File: src/rtl/raw_stream_gen_pkg.sv
// Shared types and constants for the raw_stream_gen test-pattern source.
// Holds the FSM/pattern enums, default timing and the LFSR seed/tap constants.
package raw_stream_pkg;

    typedef enum logic [1:0] {
        ST_IDLE   = 2'd0,
        ST_ACTIVE = 2'd1,
        ST_HBLANK = 2'd2,
        ST_VBLANK = 2'd3
    } state_t;

    typedef enum logic [1:0] {
        PAT_CONST = 2'd0,
        PAT_RAMP  = 2'd1,
        PAT_BARS  = 2'd2,
        PAT_AUX   = 2'd3
    } pattern_t;

    localparam int unsigned DEF_H_ACTIVE = 1280;
    localparam int unsigned DEF_V_ACTIVE = 960;
    localparam int unsigned DEF_H_BLANK  = 16;
    localparam int unsigned DEF_V_BLANK  = 4;

    // Right-shift Fibonacci form of x^16+x^14+x^13+x^11+1: feedback from bits 0,2,3,5.
    localparam logic [15:0] LFSR_SEED = 16'hACE1;
    localparam logic [15:0] LFSR_TAPS = 16'h002D;

    function automatic logic [15:0] lfsr_step(input logic [15:0] s);
        return {^(s & LFSR_TAPS), s[15:1]};
    endfunction

endpackage

File: src/rtl/raw_stream_gen_lfsr.sv
// 16-bit Fibonacci LFSR with seed load and advance enable; only built with
// RAW_STREAM_GEN_LFSR_EN. next_low_o is the value the register takes at this edge.
`ifdef RAW_STREAM_GEN_LFSR_EN
module raw_lfsr16
    import raw_stream_pkg::*;
(
    input  logic        iCLK,
    input  logic        iRST,
    input  logic        en,
    input  logic        load,
    output logic [11:0] next_low_o
);

    logic [15:0] state_q;
    logic [15:0] state_d;

    always_comb begin
        state_d = state_q;
        if (load) begin
            state_d = LFSR_SEED;
        end else if (en) begin
            state_d = lfsr_step(state_q);
        end
    end

    always_ff @(posedge iCLK) begin
        if (iRST) begin
            state_q <= LFSR_SEED;
        end else begin
            state_q <= state_d;
        end
    end

    assign next_low_o = state_d[11:0];

endmodule
`endif

File: src/rtl/raw_stream_gen.sv
// Raw 12-bit video test-pattern generator with line/frame blanking and frame_done pulse.
// Build option RAW_STREAM_GEN_LFSR_EN: pattern 3 becomes an LFSR stream instead of a checkerboard.
module raw_stream_gen
    import raw_stream_pkg::*;
#(
    parameter int unsigned H_ACTIVE = DEF_H_ACTIVE,
    parameter int unsigned V_ACTIVE = DEF_V_ACTIVE,
    parameter int unsigned H_BLANK  = DEF_H_BLANK,
    parameter int unsigned V_BLANK  = DEF_V_BLANK
) (
    input  logic        iCLK,
    input  logic        iRST,
    input  logic        iSTART,
    input  logic        iCONT,
    input  logic [1:0]  iPATTERN,
    output logic [11:0] oDATA,
    output logic        oDVAL,
    output logic [10:0] oX_Cont,
    output logic [10:0] oY_Cont,
    output logic        oFRAME_DONE,
    output logic        oBUSY
);

    localparam int unsigned VB_CYC = V_BLANK * (H_ACTIVE + H_BLANK);
    localparam int          CW     = $clog2(VB_CYC + H_BLANK + 2);

    localparam logic [10:0]   H_LAST  = 11'(H_ACTIVE - 1);
    localparam logic [10:0]   V_LAST  = 11'(V_ACTIVE - 1);
    localparam logic [CW-1:0] HB_LAST = CW'(H_BLANK - 1);
    localparam logic [CW-1:0] VB_LAST = CW'(VB_CYC - 1);
    // cnt == VB_END marks the frame_done cycle before a continuous restart.
    localparam logic [CW-1:0] VB_END  = CW'(VB_CYC);

    state_t        state_q, state_d;
    pattern_t      pat_q, pat_d;
    logic [10:0]   x_q, x_d;
    logic [10:0]   y_q, y_d;
    logic [CW-1:0] cnt_q, cnt_d;
    logic [11:0]   data_q, data_d;
    logic          dval_q, dval_d;
    logic          done_q, done_d;
    logic          busy_q, busy_d;

    logic          frame_start;
    logic          line_end;
    logic          lines_done;
    logic          frame_end;
    logic [11:0]   pix;

`ifdef RAW_STREAM_GEN_LFSR_EN
    logic [11:0] lfsr_low;

    raw_lfsr16 u_lfsr (
        .iCLK       (iCLK),
        .iRST       (iRST),
        .en         (dval_d),
        .load       (frame_start),
        .next_low_o (lfsr_low)
    );
`endif

    // NOTE: every signal written here gets a default first, so no latch is inferred.
    always_comb begin
        state_d     = state_q;
        pat_d       = pat_q;
        x_d         = x_q;
        y_d         = y_q;
        cnt_d       = cnt_q;
        done_d      = 1'b0;
        frame_start = 1'b0;
        line_end    = 1'b0;
        lines_done  = 1'b0;
        frame_end   = 1'b0;

        unique case (state_q)
            ST_IDLE: begin
                if (iSTART) frame_start = 1'b1;
            end
            ST_ACTIVE: begin
                if (x_q == H_LAST) begin
                    if (H_BLANK == 0) begin
                        line_end = 1'b1;
                    end else begin
                        state_d = ST_HBLANK;
                        cnt_d   = '0;
                    end
                end else begin
                    x_d = x_q + 11'd1;
                end
            end
            ST_HBLANK: begin
                if (cnt_q == HB_LAST) line_end = 1'b1;
                else                  cnt_d    = cnt_q + 1'b1;
            end
            ST_VBLANK: begin
                if (cnt_q == VB_END)       frame_start = 1'b1;
                else if (cnt_q == VB_LAST) frame_end   = 1'b1;
                else                       cnt_d       = cnt_q + 1'b1;
            end
            default: state_d = ST_IDLE;
        endcase

        // Zero-length blanking intervals collapse straight into the next step.
        if (line_end) begin
            if (y_q == V_LAST) begin
                lines_done = 1'b1;
            end else begin
                state_d = ST_ACTIVE;
                x_d     = '0;
                y_d     = y_q + 11'd1;
            end
        end
        if (lines_done) begin
            if (VB_CYC == 0) begin
                frame_end = 1'b1;
            end else begin
                state_d = ST_VBLANK;
                cnt_d   = '0;
            end
        end
        if (frame_end) begin
            done_d = 1'b1;
            if (iCONT) begin
                state_d = ST_VBLANK;
                cnt_d   = VB_END;
            end else begin
                state_d = ST_IDLE;
            end
        end
        if (frame_start) begin
            state_d = ST_ACTIVE;
            x_d     = '0;
            y_d     = '0;
            pat_d   = pattern_t'(iPATTERN);
        end

        unique case (pat_d)
            PAT_CONST: pix = 12'h800;
            PAT_RAMP:  pix = {x_d, 1'b0};
            PAT_BARS:  pix = x_d[6] ? 12'hFFF : 12'h000;
`ifdef RAW_STREAM_GEN_LFSR_EN
            default:   pix = lfsr_low;
`else
            default:   pix = (x_d[3] ^ y_d[3]) ? 12'hFFF : 12'h000;
`endif
        endcase

        dval_d = (state_d == ST_ACTIVE);
        data_d = dval_d ? pix : 12'h000;
        busy_d = (state_d != ST_IDLE);
    end

    // NOTE: sequential state uses non-blocking assignments only.
    always_ff @(posedge iCLK) begin
        if (iRST) begin
            state_q <= ST_IDLE;
            pat_q   <= PAT_CONST;
            x_q     <= '0;
            y_q     <= '0;
            cnt_q   <= '0;
            data_q  <= '0;
            dval_q  <= 1'b0;
            done_q  <= 1'b0;
            busy_q  <= 1'b0;
        end else begin
            state_q <= state_d;
            pat_q   <= pat_d;
            x_q     <= x_d;
            y_q     <= y_d;
            cnt_q   <= cnt_d;
            data_q  <= data_d;
            dval_q  <= dval_d;
            done_q  <= done_d;
            busy_q  <= busy_d;
        end
    end

    assign oDATA       = data_q;
    assign oDVAL       = dval_q;
    assign oX_Cont     = x_q;
    assign oY_Cont     = y_q;
    assign oFRAME_DONE = done_q;
    assign oBUSY       = busy_q;

endmodule

File: config.mk
export PLATFORM = ihp-sg13g2
export DESIGN_NAME = raw_stream_gen
export DESIGN_NICKNAME = d
export VERILOG_FILES = /design/src/rtl/raw_stream_gen_pkg.sv /design/src/rtl/raw_stream_gen_lfsr.sv /design/src/rtl/raw_stream_gen.sv
export SDC_FILE = /design/constraint.sdc
export NUM_CORES = 1
export LEC_CHECK = 0
export ABC_AREA = 1
export BUFFER_PORTS_ARGS = -buffer_cell sg13g2_buf_4
export CAP_MARGIN = 25
export CORE_ASPECT_RATIO = 0.7
export CORE_MARGIN = 20
export CORE_UTILIZATION = 35
export CTS_CLUSTER_SIZE = 6
export DETAILED_ROUTE_END_ITERATION = 10
export PLACE_DENSITY = 0.67
export SYNTH_ARGS = -nofsm -noshare
export SYNTH_HDL_FRONTEND = slang
export SYNTH_SLANG_ARGS = --single-unit
File: constraint.sdc
create_clock -name iCLK -period 1.4 [get_ports iCLK]
set_input_delay 0.14 -clock iCLK [delete_from_list [all_inputs] [get_ports iCLK]]
set_output_delay 0.14 -clock iCLK [all_outputs]
set_load 0.03 [all_outputs]
Word level (Yosys, flattened, before mapping)
Index checks and enable logic that the tools add are counted.

Flip-flop bits (word level): 54. Output and inout port bits: 37.

Add/subtract/negate cells: 3. Eq/ne operators: 11. Multiplexer cells: 39. Bitwise logic cells: 3. Reduce and logical (&&, ||, !) cells: 6.

Operator list (count): 2-to-1 mux 13 bit (7); 2-to-1 mux 11 bit (5); one-hot mux 13 bit (3 select lines) (1); one-hot mux 12 bit (3 select lines) (1); == test 13 bit (second input constant) (2); 2-to-1 mux 12 bit (2); adder 11 x 1 -> 11 bit (second input constant) (2); 2-to-1 mux 2 bit (9); adder 13 x 1 -> 13 bit (second input constant) (1); == test 13 x 4 -> 1 bit (second input constant) (1); 2-to-1 mux 4 bit (3); == test 11 x 10 -> 1 bit (second input constant) (1); == test 11 bit (second input constant) (1); 2-to-1 mux 1 bit (10); == test 2 x 1 -> 1 bit (second input constant) (3); == test 2 bit (second input constant) (3); zero test 2 bit (2); OR reduction 2 bit (2); NOT 1 bit (2); one-hot mux 1 bit (2 select lines) (1); AND reduction 2 bit (1); nonzero test 2 bit (1); bitwise XOR 1 bit (1).

Longest topological paths before layout
Gate-level depths: netlist (run 1).

Depth in word-level cells: 11. Mapped depth: 15.

Worst setup path after synthesis (run 1)
OpenSTA, ideal clock, no wires.

Kind: flip-flop to flip-flop. From: register x_q[1] (netlist: oX_Cont[1]). To: register data_q[3] (netlist: oDATA[3]). Arrival time: 1.375 ns. Path slack: -0.096 ns. Cell stages (with the launch flop): 13. Buffers on the path: 1. Clock period less this slack: 1.496 ns. Path through: dfrbpq_1 -> nand2_1 -> nor2_1 -> nand3_1 -> nor2_1 -> inv_1 -> nand2_1 -> nand3_1 -> a21oi_1 -> nor2b_2 -> nand2_2 -> buf_8 -> nand2_2.

Longest elaborated chain between the ends: 11. Elaborated cells between the ends (all ways): 21. Those cells by class: add/sub: 1; eq/ne: 2; mux: 15; bitwise: 2; reduce/logical: 1.

RTL lines: from (decl) (RTL line raw_stream_gen.sv:36) `logic [10:0] x_q, x_d;`; from (signal assigned) (RTL line raw_stream_gen.sv:158) `x_q <= '0;`; from (signal assigned) (RTL line raw_stream_gen.sv:168) `x_q <= x_d;`; parallel branches: the longest is 11 deep, another holds adder 11 x 1 -> 11 bit; to (signal assigned) (RTL line raw_stream_gen.sv:171) `data_q <= data_d;`; to (decl) (RTL line raw_stream_gen.sv:39) `logic [11:0] data_q, data_d;`.

Several ways; the timed one is not identified. A chain may end at the register's enable or synchronous reset.

Worst setup path in the final report (run 1)
From: register cnt_q[0]. To: register data_q[6] (netlist: oDATA[6]).

Longest elaborated chain between the ends: 10. Elaborated cells between the ends (all ways): 30. Those cells by class: eq/ne: 6; mux: 20; bitwise: 2; reduce/logical: 2.

RTL lines: from (decl) (RTL line raw_stream_gen.sv:38) `logic [CW-1:0] cnt_q, cnt_d;`; from (signal assigned) (RTL line raw_stream_gen.sv:170) `cnt_q <= cnt_d;`; == test 13 x 4 -> 1 bit (RTL line raw_stream_gen.sv:92) `if (cnt_q == HB_LAST) line_end = 1'b1;`; 2-to-1 mux 1 bit (RTL line raw_stream_gen.sv:92); 2-to-1 mux 1 bit (RTL line raw_stream_gen.sv:75) `unique case (state_q)`; 2-to-1 mux 2 bit or 2-to-1 mux 1 bit (tied branches) (RTL line raw_stream_gen.sv:104) `if (line_end) begin`; 2-to-1 mux 2 bit (RTL line raw_stream_gen.sv:113) `if (lines_done) begin`; 2-to-1 mux 2 bit (RTL line raw_stream_gen.sv:121) `if (frame_end) begin`; 2-to-1 mux 2 bit (RTL line raw_stream_gen.sv:130) `if (frame_start) begin`; == test 2 x 1 -> 1 bit (RTL line raw_stream_gen.sv:148) `dval_d = (state_d == ST_ACTIVE);`; NOT 1 bit (no line); OR reduction 2 bit (no line).

Parallel ways exist; a longest one is shown, timed or not.

==> metrics.txt, run 1 <==
# TYPE chip_impl_metric gauge
chip_impl_metric{name="cts_hold_repair.buffers",unit=""} 0
chip_impl_metric{name="dp_wirelength",unit="um"} 9490
chip_impl_metric{name="peak_supply_drop",unit="uV"} 11200
chip_impl_metric{name="final-max-slew-violation-count",unit=""} 0
chip_impl_info{name="post-synth-top-area-cell",value="dfrbpq_1"} 1
chip_impl_metric{name="num_io_pins",unit=""} 43
chip_impl_metric{name="globalplace.congestion",unit=""} 0.516
chip_impl_metric{name="power.density",unit="nW/um^2"} 403
chip_impl_metric{name="post_synth.cell_area_avg",unit="um^2"} 14.4
chip_impl_metric{name="vias_in_the_first_global_route",unit=""} 3269
chip_impl_metric{name="cap_viol_max_count",unit=""} 0
chip_impl_info{name="violations",value="setup timing"} 1
chip_impl_metric{name="netlist_area",unit="um^2"} 5330
chip_impl_metric{name="grt_remaining_overflow",unit=""} 0
chip_impl_info{name="start_kind",value="flop"} 1
chip_impl_metric{name="max-slew-margin-rel",unit="%"} 88.6
chip_impl_metric{name="crit_required",unit="ps"} 1460
chip_impl_metric{name="cts-htree-levels",unit=""} 3
chip_impl_metric{name="first_iter_violations",unit=""} 136
chip_impl_metric{name="initial_utilization",unit="%"} 36.9
chip_impl_metric{name="grt_antenna_before_repair",unit=""} 0
chip_impl_metric{name="synth_cell_type_count",unit=""} 30
chip_impl_metric{name="drc_violations_left",unit=""} 0
chip_impl_info{name="clk_root_buffer_cell",value="buf_8"} 1
chip_impl_metric{name="rows",unit=""} 26
chip_impl_info{name="critical_path.slowest_cell",value="dfrbpq_2"} 1
chip_impl_metric{name="drive_above_1_share",unit="%"} 24.6
chip_impl_metric{name="slowest_delay",unit="ps"} 190
chip_impl_metric{name="vias",unit=""} 3160
chip_impl_metric{name="floorplan.core_area",unit="um^2"} 14400
chip_impl_metric{name="number_of_detailed_route_iterations_in_the_first_pass",unit=""} 4
chip_impl_metric{name="finalSetupViolCount",unit=""} 20
chip_impl_info{name="outcome",value="complete, but fails checks"} 1
chip_impl_metric{name="worstPathMaxFanout",unit=""} 7
chip_impl_metric{name="final_antenna_net_count",unit=""} 0
chip_impl_metric{name="finalHoldViolations",unit=""} 0
chip_impl_metric{name="numCtsBuffers",unit=""} 9
chip_impl_metric{name="yosysWarnings",unit=""} 1
chip_impl_metric{name="fin_nets",unit=""} 637
chip_impl_info{name="mostFrequentLayoutCell",value="buf_1"} 1
chip_impl_info{name="rsz0062_at_grt",value="yes"} 1
chip_impl_metric{name="taps",unit=""} 0
chip_impl_metric{name="timing.final.crit_period",unit="ps"} 1500
chip_impl_metric{name="grt_max_degree",unit=""} 9
chip_impl_metric{name="drt-wirelength-per-cell",unit="um"} 19.4
chip_impl_metric{name="clkSlewWorstSetupHoldPaths",unit="ps"} 30
chip_impl_metric{name="post_synth_inst_count",unit=""} 370
chip_impl_metric{name="tns",unit="ps"} -1200
chip_impl_metric{name="timing_worst_slew_pin_value",unit="ps"} 286
chip_impl_metric{name="setup_ws",unit="ps"} -99.5
chip_impl_metric{name="use_metal3",unit="%"} 10.8
chip_impl_metric{name="timing.fmax",unit="GHz"} 0.667
chip_impl_metric{name="clk-insertion-delay-late",unit="ps"} 180
chip_impl_metric{name="p_total",unit="mW"} 3.23
chip_impl_metric{name="die_y",unit="um"} 143
chip_impl_info{name="timing_worst_setup_path_type",value="flop to flop"} 1
chip_impl_metric{name="fanout_violations",unit=""} 0
chip_impl_metric{name="grt_pass1_wl",unit="um"} 19600
chip_impl_metric{name="use_metal4",unit="%"} 0.139
chip_impl_metric{name="via_per_inst",unit=""} 4.99
chip_impl_metric{name="flow.area_growth_from_synthesis",unit="%"} 50.3
chip_impl_info{name="tritoncts",value="built"} 1
chip_impl_info{name="most_frequent_cells_in_the_layout",value="142 x buf_1, 54 x tiehi, 47 x inv_1"} 1
chip_impl_metric{name="clock_tree.buffer_depth",unit=""} 2
chip_impl_metric{name="floorplan.die_area",unit="um^2"} 26900
chip_impl_info{name="min_path_type",value="input pin to flop"} 1
chip_impl_metric{name="wirelength",unit="um"} 12300
chip_impl_metric{name="grt_use_total",unit="%"} 6.34
chip_impl_info{name="cp_cell_sequence",value="nand2_2 > nor3_2 > buf_2 > nand3_1 > buf_2 > nor2_2 > nand3_1 > nand2_1 > nor2_2 > nor2b_2 > buf_8 > buf_8 > nand4_1 > nand2_2"} 1
chip_impl_metric{name="clock_sink_count",unit=""} 54
chip_impl_metric{name="num_antenna_cells",unit=""} 0
chip_impl_metric{name="place.port_buffers",unit=""} 42
chip_impl_info{name="top_post_synthesis_cells_by_area",value="dfrbpq_1 50%, nor2_1 7.2%, nand2_1 6.5%"} 1
chip_impl_metric{name="fin_skew",unit="ps"} 5.43
chip_impl_info{name="grt_most_used_layer",value="Metal2"} 1
chip_impl_metric{name="min_period_over_period",unit="%"} 107
chip_impl_metric{name="cp.arrival",unit="ps"} 1560
chip_impl_metric{name="yosysTopAreaCellShare",unit="%"} 49.6
chip_impl_metric{name="synth_seq_area_share",unit="%"} 49.6
chip_impl_metric{name="grtUsagemetal2",unit="%"} 15.0
chip_impl_metric{name="cellLeakagePower",unit="nW"} 445
chip_impl_info{name="crit_path_end_kind",value="flop"} 1
chip_impl_metric{name="ys_ff_latch",unit=""} 54
chip_impl_metric{name="die_w",unit="um"} 187
chip_impl_metric{name="final_core_utilization",unit="%"} 55.5
metrics by stage:
stage	std cells	hold WS (ps)	area, um^2	setup WS, ps
2_1_floorplan	423	226	5740	-32.0
3_3_place_gp	583	320	7260	-100
3_5_place_dp	583	317	7260	-120
6_report	633	132	8010	-99.5
4_1_cts	632	122	7840	-38.7
5_1_grt	633	128	8010	-213
layout make-up:
type	instances	area, um^2
fillers	839	6430
flip-flops and latches	54	2680
multi-input cells	257	2480
repair buffers	203	1920
tie cells	54	392
inverters	52	299
clock buffers	11	227
clock inverters	2	10.9
path summary, 6_finish.rpt:
kind               from         end  slack, ps  cells after the start
max            cnt_q[0]    oDATA[6]       -100                     14
min                iRST  oX_Cont[9]        130                      2
max reg2reg    cnt_q[0]    oDATA[6]       -100                     14
min reg2reg  oY_Cont[5]  oY_Cont[5]        320                      2
state kept, by name, summed over array words and instances, names as in the netlist:
name,cells
oDATA,12
oY_Cont,11
oBUSY,1
oX_Cont,11
pat_q,2
oDVAL,1
oFRAME_DONE,1
state_q,2
cnt_q,13
cells by family after synthesis:
| group | count (synthesis) | share of synthesized area (%) |
|---|---|---|
| other cells | 1 | 0.136 |
| buf+inv | 58 | 6.71 |
| flops | 54 | 49.6 |
| compound gates | 46 | 8.27 |
| xor+xnor | 10 | 2.72 |
| simple gates | 201 | 32.5 |
synthesized netlist by cell type:
master	number
a21o_1	1
o21ai_1	14
nor4_1	2
buf_2	2
nor3_2	2
a21oi_1	26
nand4_1	12
inv_2	2
a22oi_1	2
nand3_1	19
nor2_1	53
buf_1	2
nor3_1	21
xnor2_1	8
nand2_2	16
nand2_1	48
tiehi	1
inv_1	50
nand2b_1	7
and3_1	1
nor2b_1	5
buf_4	1
nor2_2	3
dfrbpq_1	54
xor2_1	2
buf_8	1
nor2b_2	3
a221oi_1	3
and2_1	8
nand3b_1	1
per-layer routing:
metal | wire length, um | up-vias | share of wire (%)
Metal2 | 6220 | 1387 | 51
Metal4 | 239 | 0 | 2.0
Metal5 | 0 | - | 0
Metal1 | - | 1717 | -
Metal3 | 5800 | 56 | 47
repair_timing:
item / CTS / global route
pin swaps: 25 / 24
setup buffers: 36 / 15
endpoints found under the hold margin: 0 / 0
endpoints found under the setup margin: 23 / 39
gates resized for setup: 21 / 40
worst max-delay path: cells and delay by family (launching register included):
family / cells / cell delay [ps]
AND/OR/NAND/NOR: 10 / 780
buffers and inverters: 4 / 400
flip-flops: 1 / 190
where the power goes:
part,switching (mW),internal (mW)
sequential,0.00614,2.12
clock,0.394,0.494
combinational,0.123,0.0873
total,0.523,2.70
Power figures use the tool's default switching activity.
==> inputs of run 2 (changes only) <==
--- a/config.mk
+++ b/config.mk
@@ -5,7 +5,7 @@
 export SDC_FILE = /design/constraint.sdc
 export NUM_CORES = 1
 export LEC_CHECK = 0
-export ABC_AREA = 1
+export ABC_AREA = 0
 export BUFFER_PORTS_ARGS = -buffer_cell sg13g2_buf_4
 export CAP_MARGIN = 25
 export CORE_ASPECT_RATIO = 0.7
==> run 2 against run 1 <==
Net effect:
- core utilization down 0.24 points
- worst hold slack lost 2.0 ps
- final cell count shrank 7.1%
- the run still ends with setup timing unresolved
- flip-flop and latch count unchanged
- critical endpoint is now oDATA[5]
- first-iteration DRC count grew 45%
- clock-buffer cell count up 3
- clock power grew 3.3%
- via count shrank 2.6%
- worst setup slack worse by 200 ps
- clock skew decreased by 2.2 ps
==> metrics.txt, run 2 <==
# TYPE chip_impl_metric gauge
chip_impl_info{name="outcome",value="complete, but fails checks"} 1
chip_impl_info{name="violations",value="setup timing"} 1
chip_impl_info{name="most_common_cell_in_the_netlist",value="dfrbpq_1"} 1
chip_impl_metric{name="cts_hold_repair.buffers",unit=""} 0
chip_impl_metric{name="ys_ff_latch",unit=""} 54
chip_impl_metric{name="r2r.worst_path.cells",unit=""} 11
chip_impl_metric{name="crit_required",unit="ps"} 1460
chip_impl_metric{name="place.port_buffers",unit=""} 42
chip_impl_metric{name="yosysWarnings",unit=""} 1
chip_impl_metric{name="first_iter_violations",unit=""} 197
chip_impl_metric{name="drc_violations_left",unit=""} 0
chip_impl_metric{name="floorplan.die_area",unit="um^2"} 27000
chip_impl_info{name="clk_root_buffer_cell",value="buf_8"} 1
chip_impl_metric{name="synth_seq_area_share",unit="%"} 49.2
chip_impl_metric{name="worstPathMaxFanout",unit=""} 6
chip_impl_metric{name="final_antenna_net_count",unit=""} 0
chip_impl_metric{name="via_per_inst",unit=""} 5.24
chip_impl_info{name="cp_cell_sequence",value="nor3_1 > and4_2 > buf_1 > buf_8 > nand3_1 > buf_2 > a21oi_1 > o21ai_1 > nor2_2 > buf_2 > a21o_1"} 1
chip_impl_metric{name="cp.arrival",unit="ps"} 1760
chip_impl_metric{name="yosysTopAreaCellShare",unit="%"} 49.2
chip_impl_info{name="worst_path_dominant_cell_family",value="simple AND/OR/NAND/NOR gates"} 1
chip_impl_metric{name="die_y",unit="um"} 144
chip_impl_metric{name="slowest_delay",unit="ps"} 250
chip_impl_metric{name="flow.area_growth_from_synthesis",unit="%"} 49.4
chip_impl_metric{name="fanout_violations",unit=""} 0
chip_impl_info{name="whs_endpoint",value="oX_Cont[8]"} 1
chip_impl_metric{name="max-slew-margin-rel",unit="%"} 90.8
chip_impl_info{name="timing_worst_setup_path_type",value="flop to flop"} 1
chip_impl_metric{name="initial_utilization",unit="%"} 37.0
chip_impl_info{name="most_frequent_cells_in_the_layout",value="126 x buf_1, 54 x tiehi, 45 x buf_4"} 1
chip_impl_metric{name="fin_skew",unit="ps"} 3.21
chip_impl_metric{name="cts-htree-levels",unit=""} 3
chip_impl_metric{name="taps",unit=""} 0
chip_impl_metric{name="grtUsagemetal2",unit="%"} 13.9
chip_impl_metric{name="die_w",unit="um"} 188
chip_impl_metric{name="numCtsBuffers",unit=""} 9
chip_impl_info{name="min_delay_src",value="iRST"} 1
chip_impl_metric{name="fin_nets",unit=""} 589
chip_impl_metric{name="hold_path_depth",unit=""} 2
chip_impl_info{name="yosys-top-cells-count",value="54 x dfrbpq_1, 36 x nand2_1, 29 x nor2_1, 26 x a21oi_1, 21 x nor3_1"} 1
chip_impl_info{name="tritoncts",value="built"} 1
chip_impl_metric{name="grt_antenna_before_repair",unit=""} 0
chip_impl_metric{name="floorplan.core_area",unit="um^2"} 14500
chip_impl_metric{name="largest_register_ffs",unit=""} 13
chip_impl_metric{name="cap_viol_max_count",unit=""} 0
chip_impl_metric{name="netlist_area",unit="um^2"} 5370
chip_impl_metric{name="peak_supply_drop",unit="uV"} 4040
chip_impl_metric{name="grt_remaining_overflow",unit=""} 0
chip_impl_metric{name="number_of_detailed_route_iterations_in_the_first_pass",unit=""} 4
chip_impl_metric{name="synth_cell_type_count",unit=""} 31
chip_impl_info{name="r2r-start",value="cnt_q[6]"} 1
chip_impl_metric{name="use_metal4",unit="%"} 0.156
chip_impl_metric{name="cp_num_buf_inv",unit=""} 4
chip_impl_metric{name="num_antenna_cells",unit=""} 0
chip_impl_info{name="cp_common_cell",value="buf_2"} 1
chip_impl_metric{name="grt_max_degree",unit=""} 9
chip_impl_metric{name="clk-insertion-delay-late",unit="ps"} 180
chip_impl_metric{name="rrSetupSlack",unit="ps"} -300
chip_impl_metric{name="clock_tree.buffer_depth",unit=""} 2
chip_impl_metric{name="post_synth_inst_count",unit=""} 336
chip_impl_metric{name="use_metal3",unit="%"} 10.9
chip_impl_metric{name="final-max-slew-violation-count",unit=""} 0
chip_impl_metric{name="wirelength",unit="um"} 12700
chip_impl_metric{name="timing.fmax",unit="GHz"} 0.590
chip_impl_metric{name="timing.final.crit_period",unit="ps"} 1700
chip_impl_metric{name="drt-wirelength-per-cell",unit="um"} 21.7
chip_impl_info{name="top_register",value="cnt_q"} 1
chip_impl_info{name="crit_path_end_kind",value="flop"} 1
chip_impl_info{name="top_post_synthesis_cells_by_area",value="dfrbpq_1 49%, nand2_1 4.9%, a21oi_1 4.4%"} 1
chip_impl_metric{name="min_period_over_period",unit="%"} 121
chip_impl_metric{name="vias",unit=""} 3079
chip_impl_metric{name="clkSlewWorstSetupHoldPaths",unit="ps"} 30
chip_impl_metric{name="grt_pass1_wl",unit="um"} 19000
chip_impl_metric{name="grt_use_total",unit="%"} 6.16
chip_impl_info{name="grt_most_used_layer",value="Metal2"} 1
chip_impl_info{name="mostFrequentLayoutCell",value="buf_1"} 1
chip_impl_metric{name="timing_worst_slew_pin_value",unit="ps"} 231
chip_impl_metric{name="vias_in_the_first_global_route",unit=""} 3222
chip_impl_info{name="rsz0062_at_grt",value="yes"} 1
chip_impl_info{name="min_path_type",value="input pin to flop"} 1
chip_impl_info{name="start_kind",value="flop"} 1
chip_impl_metric{name="finalHoldViolations",unit=""} 0
chip_impl_metric{name="finalSetupViolCount",unit=""} 38
chip_impl_metric{name="post-place-ws",unit="ps"} -233
chip_impl_metric{name="clock_sink_count",unit=""} 54
chip_impl_metric{name="post_synth.cell_area_avg",unit="um^2"} 16.0
chip_impl_metric{name="drive_above_1_share",unit="%"} 25.2
chip_impl_info{name="worstReg2RegEnd",value="oDATA[5]"} 1
chip_impl_metric{name="num_io_pins",unit=""} 43
chip_impl_metric{name="power.density",unit="nW/um^2"} 403
chip_impl_info{name="primary_ff_master_synth",value="dfrbpq_1"} 1
chip_impl_metric{name="p_total",unit="mW"} 3.23
chip_impl_metric{name="dp_wirelength",unit="um"} 9920
chip_impl_metric{name="globalplace.congestion",unit=""} 0.505
chip_impl_metric{name="cellLeakagePower",unit="nW"} 450
chip_impl_metric{name="setup_ws",unit="ps"} -296
chip_impl_info{name="critical_path.slowest_cell",value="and4_2"} 1
chip_impl_info{name="post-synth-top-area-cell",value="dfrbpq_1"} 1
chip_impl_metric{name="rows",unit=""} 26
## run 2: cell type report
| type | count | area (um^2) |
|---|---|---|
| fill | 831 | 6500 |
| clock buffer | 14 | 249 |
| tie | 54 | 392 |
| timing repair buffer | 196 | 1920 |
| multi-input combinational | 253 | 2700 |
| inverter | 15 | 81.6 |
| sequential | 54 | 2670 |
| clock inverter | 2 | 10.9 |
## run 2: routing by layer
metal,wire length [um],up-vias
Metal5,6,-
Metal2,6490,1350
Metal4,282,2
Metal3,5960,53
Metal1,-,1674
## run 2: where the power goes
part / total, mW / internal, mW / switching, mW
sequential: 2.12 / 2.11 / 0.00536
clock: 0.917 / 0.518 / 0.398
combinational: 0.198 / 0.0807 / 0.117
total: 3.23 / 2.71 / 0.520
## run 2: repair_timing
action | CTS | global route
setup buffers | 10 | 16
setup endpoints to repair | 37 | 48
endpoints found under the hold margin | 0 | 0
pin swaps | 7 | 37
gates resized for setup | 13 | 58
## run 2: cell families (layout without fill, tap and decap cells)
family                    after synthesis  after routing  synth area share [%]
and+or+nand+nor                       167            167                  28.2
DFF                                    54             54                  49.2
muxes                                   4              4                  1.35
xor gates and xnor gates               18             18                  4.86
other                                   1             54                 0.135
AOI/OAI and AO/OA                      64             64                  12.6
buffers and inverters                  28            227                  3.68
## run 2: through the flow
stage	util [%]	hold slack (ps)	instances	setup TNS, ps	instance area, um^2
floorplan	-	259	389	-2420	5830
global placement	50.2	313	550	-3470	7290
detailed placement	50.2	316	550	-4330	7290
CTS	52.9	120	576	-3850	7690
global route	55.2	120	588	-9190	8030
finish	55.2	130	588	-4990	8030
## run 2: how the worst max path moves through the flow
| stage | startpoint | endpoint | slack [ps] | depth (start not counted) |
|---|---|---|---|---|
| after floorplan | cnt_q[8] | oDATA[6] | -220 | 9 |
| after global placement | cnt_q[6] | oDATA[2] | -200 | 8 |
| after detailed placement | cnt_q[6] | oDATA[2] | -230 | 8 |
| after CTS | cnt_q[11] | oDATA[2] | -240 | 8 |
| after global routing | cnt_q[8] | oDATA[6] | -400 | 8 |
| final | cnt_q[6] | oDATA[5] | -300 | 11 |
==> inputs of run 3 (changes only) <==
--- a/config.mk
+++ b/config.mk
@@ -17,3 +17,4 @@
 export SYNTH_ARGS = -nofsm -noshare
 export SYNTH_HDL_FRONTEND = slang
 export SYNTH_SLANG_ARGS = --single-unit
+export TNS_END_PERCENT = 20
==> run 3 against run 2 <==
Net effect:
- the flow still finishes with violations (setup timing)
- critical path depth decreased by 3
- flip-flop and latch count unchanged
- via count about the same
- first-iteration DRC count decreased by 32%
- maximum frequency increased by 3.4%
- design area decreased by 3.9%
- combinational power decreased by 7%
- largest power group unchanged
==> metrics.txt, run 3 (synthesis gave the netlist of run 2 again) <==
# TYPE chip_impl_metric gauge
chip_impl_info{name="outcome",value="complete, but fails checks"} 1
chip_impl_info{name="violations",value="setup timing"} 1
chip_impl_metric{name="drive_above_1_share",unit="%"} 17.9
chip_impl_metric{name="setup_ws",unit="ps"} -240
chip_impl_info{name="crit_path_end_kind",value="flop"} 1
chip_impl_info{name="rsz0062_at_grt",value="yes"} 1
chip_impl_metric{name="flow.area_growth_from_synthesis",unit="%"} 43.5
chip_impl_metric{name="peak_supply_drop",unit="uV"} 9910
chip_impl_metric{name="final-max-slew-violation-count",unit=""} 0
chip_impl_metric{name="globalplace.congestion",unit=""} 0.506
chip_impl_metric{name="drc_violations_left",unit=""} 0
chip_impl_info{name="start_kind",value="flop"} 1
chip_impl_metric{name="fin_skew",unit="ps"} 5.63
chip_impl_metric{name="grt_antenna_before_repair",unit=""} 0
chip_impl_metric{name="metal3_wire_length",unit="um"} 5850
chip_impl_metric{name="grt_pass1_wl",unit="um"} 19200
chip_impl_metric{name="clock_sink_count",unit=""} 54
chip_impl_metric{name="floorplan.core_area",unit="um^2"} 14500
chip_impl_metric{name="finalSetupViolCount",unit=""} 29
chip_impl_metric{name="place.port_buffers",unit=""} 42
chip_impl_metric{name="cp.arrival",unit="ps"} 1700
chip_impl_metric{name="num_antenna_cells",unit=""} 0
chip_impl_metric{name="r2r.worst_path.cells",unit=""} 8
chip_impl_info{name="min_delay_src",value="iRST"} 1
chip_impl_metric{name="drt-wirelength-per-cell",unit="um"} 21.3
chip_impl_metric{name="die_y",unit="um"} 144
chip_impl_metric{name="die_w",unit="um"} 188
chip_impl_info{name="clk_root_buffer_cell",value="buf_8"} 1
chip_impl_metric{name="metal4WireLength",unit="um"} 335
chip_impl_metric{name="hold_path_depth",unit=""} 2
chip_impl_info{name="tritoncts",value="built"} 1
chip_impl_metric{name="grt_use_total",unit="%"} 6.19
chip_impl_metric{name="rows",unit=""} 26
chip_impl_metric{name="taps",unit=""} 0
chip_impl_info{name="most_frequent_cells_in_the_layout",value="122 x buf_1, 54 x tiehi, 46 x dfrbpq_1, 46 x buf_4, 33 x nand2_1"} 1
chip_impl_metric{name="wirelength",unit="um"} 12300
chip_impl_metric{name="clk-insertion-delay-late",unit="ps"} 180
chip_impl_metric{name="place.detailed.instances",unit=""} 555
chip_impl_info{name="r2r-start",value="cnt_q[11]"} 1
chip_impl_info{name="mostFrequentLayoutCell",value="buf_1"} 1
chip_impl_info{name="timing_worst_setup_path_type",value="flop to flop"} 1
chip_impl_metric{name="worstPathMaxFanout",unit=""} 7
chip_impl_info{name="min_path_type",value="input pin to flop"} 1
chip_impl_metric{name="clkSlewWorstSetupHoldPaths",unit="ps"} 30
chip_impl_metric{name="timing.final.crit_period",unit="ps"} 1640
chip_impl_metric{name="cts-htree-levels",unit=""} 3
chip_impl_metric{name="number_of_detailed_route_iterations_in_the_first_pass",unit=""} 4
chip_impl_metric{name="first_iter_violations",unit=""} 133
chip_impl_info{name="worstReg2RegEnd",value="oDATA[9]"} 1
chip_impl_metric{name="num_io_pins",unit=""} 43
chip_impl_metric{name="rrSetupSlack",unit="ps"} -240
chip_impl_metric{name="vias",unit=""} 3080
chip_impl_metric{name="grt_max_degree",unit=""} 9
chip_impl_metric{name="dp_wirelength",unit="um"} 9970
chip_impl_metric{name="fin_hold_ws",unit="ps"} 113
chip_impl_metric{name="max-slew-margin-rel",unit="%"} 92.1
chip_impl_metric{name="tns",unit="ps"} -3490
chip_impl_metric{name="clock_tree.buffer_depth",unit=""} 2
chip_impl_metric{name="metal2Wirelength",unit="um"} 6090
chip_impl_metric{name="final_antenna_net_count",unit=""} 0
chip_impl_metric{name="post-place-ws",unit="ps"} -256
chip_impl_metric{name="final_core_utilization",unit="%"} 53.1
chip_impl_metric{name="vias_in_the_first_global_route",unit=""} 3205
chip_impl_metric{name="finalHoldViolations",unit=""} 0
chip_impl_metric{name="initial_utilization",unit="%"} 37.0
chip_impl_metric{name="min_period_over_period",unit="%"} 117
chip_impl_metric{name="numCtsBuffers",unit=""} 9
chip_impl_metric{name="grt_remaining_overflow",unit=""} 0
chip_impl_metric{name="timing_worst_slew_pin_value",unit="ps"} 197
chip_impl_metric{name="final_cells",unit=""} 577
chip_impl_info{name="whs_endpoint",value="cnt_q[1]"} 1
chip_impl_metric{name="timing.fmax",unit="GHz"} 0.610
chip_impl_metric{name="via_per_inst",unit=""} 5.34
chip_impl_metric{name="fin_nets",unit=""} 578
chip_impl_metric{name="largest_register_ffs",unit=""} 13
chip_impl_info{name="top_register",value="cnt_q"} 1
chip_impl_metric{name="power.density",unit="nW/um^2"} 417
chip_impl_metric{name="crit_required",unit="ps"} 1460
chip_impl_metric{name="fanout_violations",unit=""} 0
chip_impl_metric{name="cellLeakagePower",unit="nW"} 465
chip_impl_metric{name="floorplan.die_area",unit="um^2"} 27000
chip_impl_metric{name="cap_viol_max_count",unit=""} 0
-- run 3: metal layers --
layer	GRT usage, %	share of wire, %	up-vias
Metal1	-	-	1653
Metal2	14.3	50	1346
Metal5	0	0.090	-
Metal4	0.0694	2.7	4
Metal3	10.9	48	77
-- run 3: final cells by class --
class | instances | area (um^2)
fillers | 852 | 6820
flip-flops and latches | 54 | 2660
inverters | 15 | 81.6
tie cells | 54 | 392
clock buffers | 14 | 249
multi-input cells | 253 | 2570
repair buffers | 185 | 1750
clock inverters | 2 | 10.9
-- run 3: stage by stage --
step	power [mW]	cell area (um^2)
global route	3.30	7710
finish	3.21	7710
detailed placement	2.31	7340
global placement	2.31	7340
floorplan	2.23	5790
CTS	3.23	7690
-- run 3: worst max-delay path by stage --
| stage | from | to | slack [ps] | cells past startpoint |
|---|---|---|---|---|
| 2_1_floorplan | cnt_q[8] | oDATA[6] | -220 | 9 |
| 3_3_place_gp | cnt_q[11] | oDATA[2] | -190 | 8 |
| 3_5_place_dp | cnt_q[6] | oDATA[9] | -260 | 8 |
| 4_1_cts | cnt_q[11] | oDATA[9] | -240 | 8 |
| 5_1_grt | cnt_q[11] | oDATA[11] | -370 | 8 |
| 6_report | cnt_q[11] | oDATA[9] | -240 | 8 |
-- run 3: what timing repair did --
item / in CTS / in global routing
pin swaps: 11 / 4
hold buffers: 0 / 0
endpoints found under the setup margin: 41 / 51
resized for setup: 12 / 7
setup buffers: 8 / 0
cloned: 0 / 0
-- run 3: where the power goes --
group / internal (mW) / switching, mW
combinational: 0.0739 / 0.111
sequential: 2.11 / 0.00586
clock: 0.518 / 0.392
-- run 3: critical path: stages (launching register included) --
cell and delay, ps:
dfrbpq_2 190, nor4_2 160, and4_1 210, nand4_1 130, a221oi_1 240, xnor2_1 110
a221oi_1 200, buf_2 160, a21o_1 120
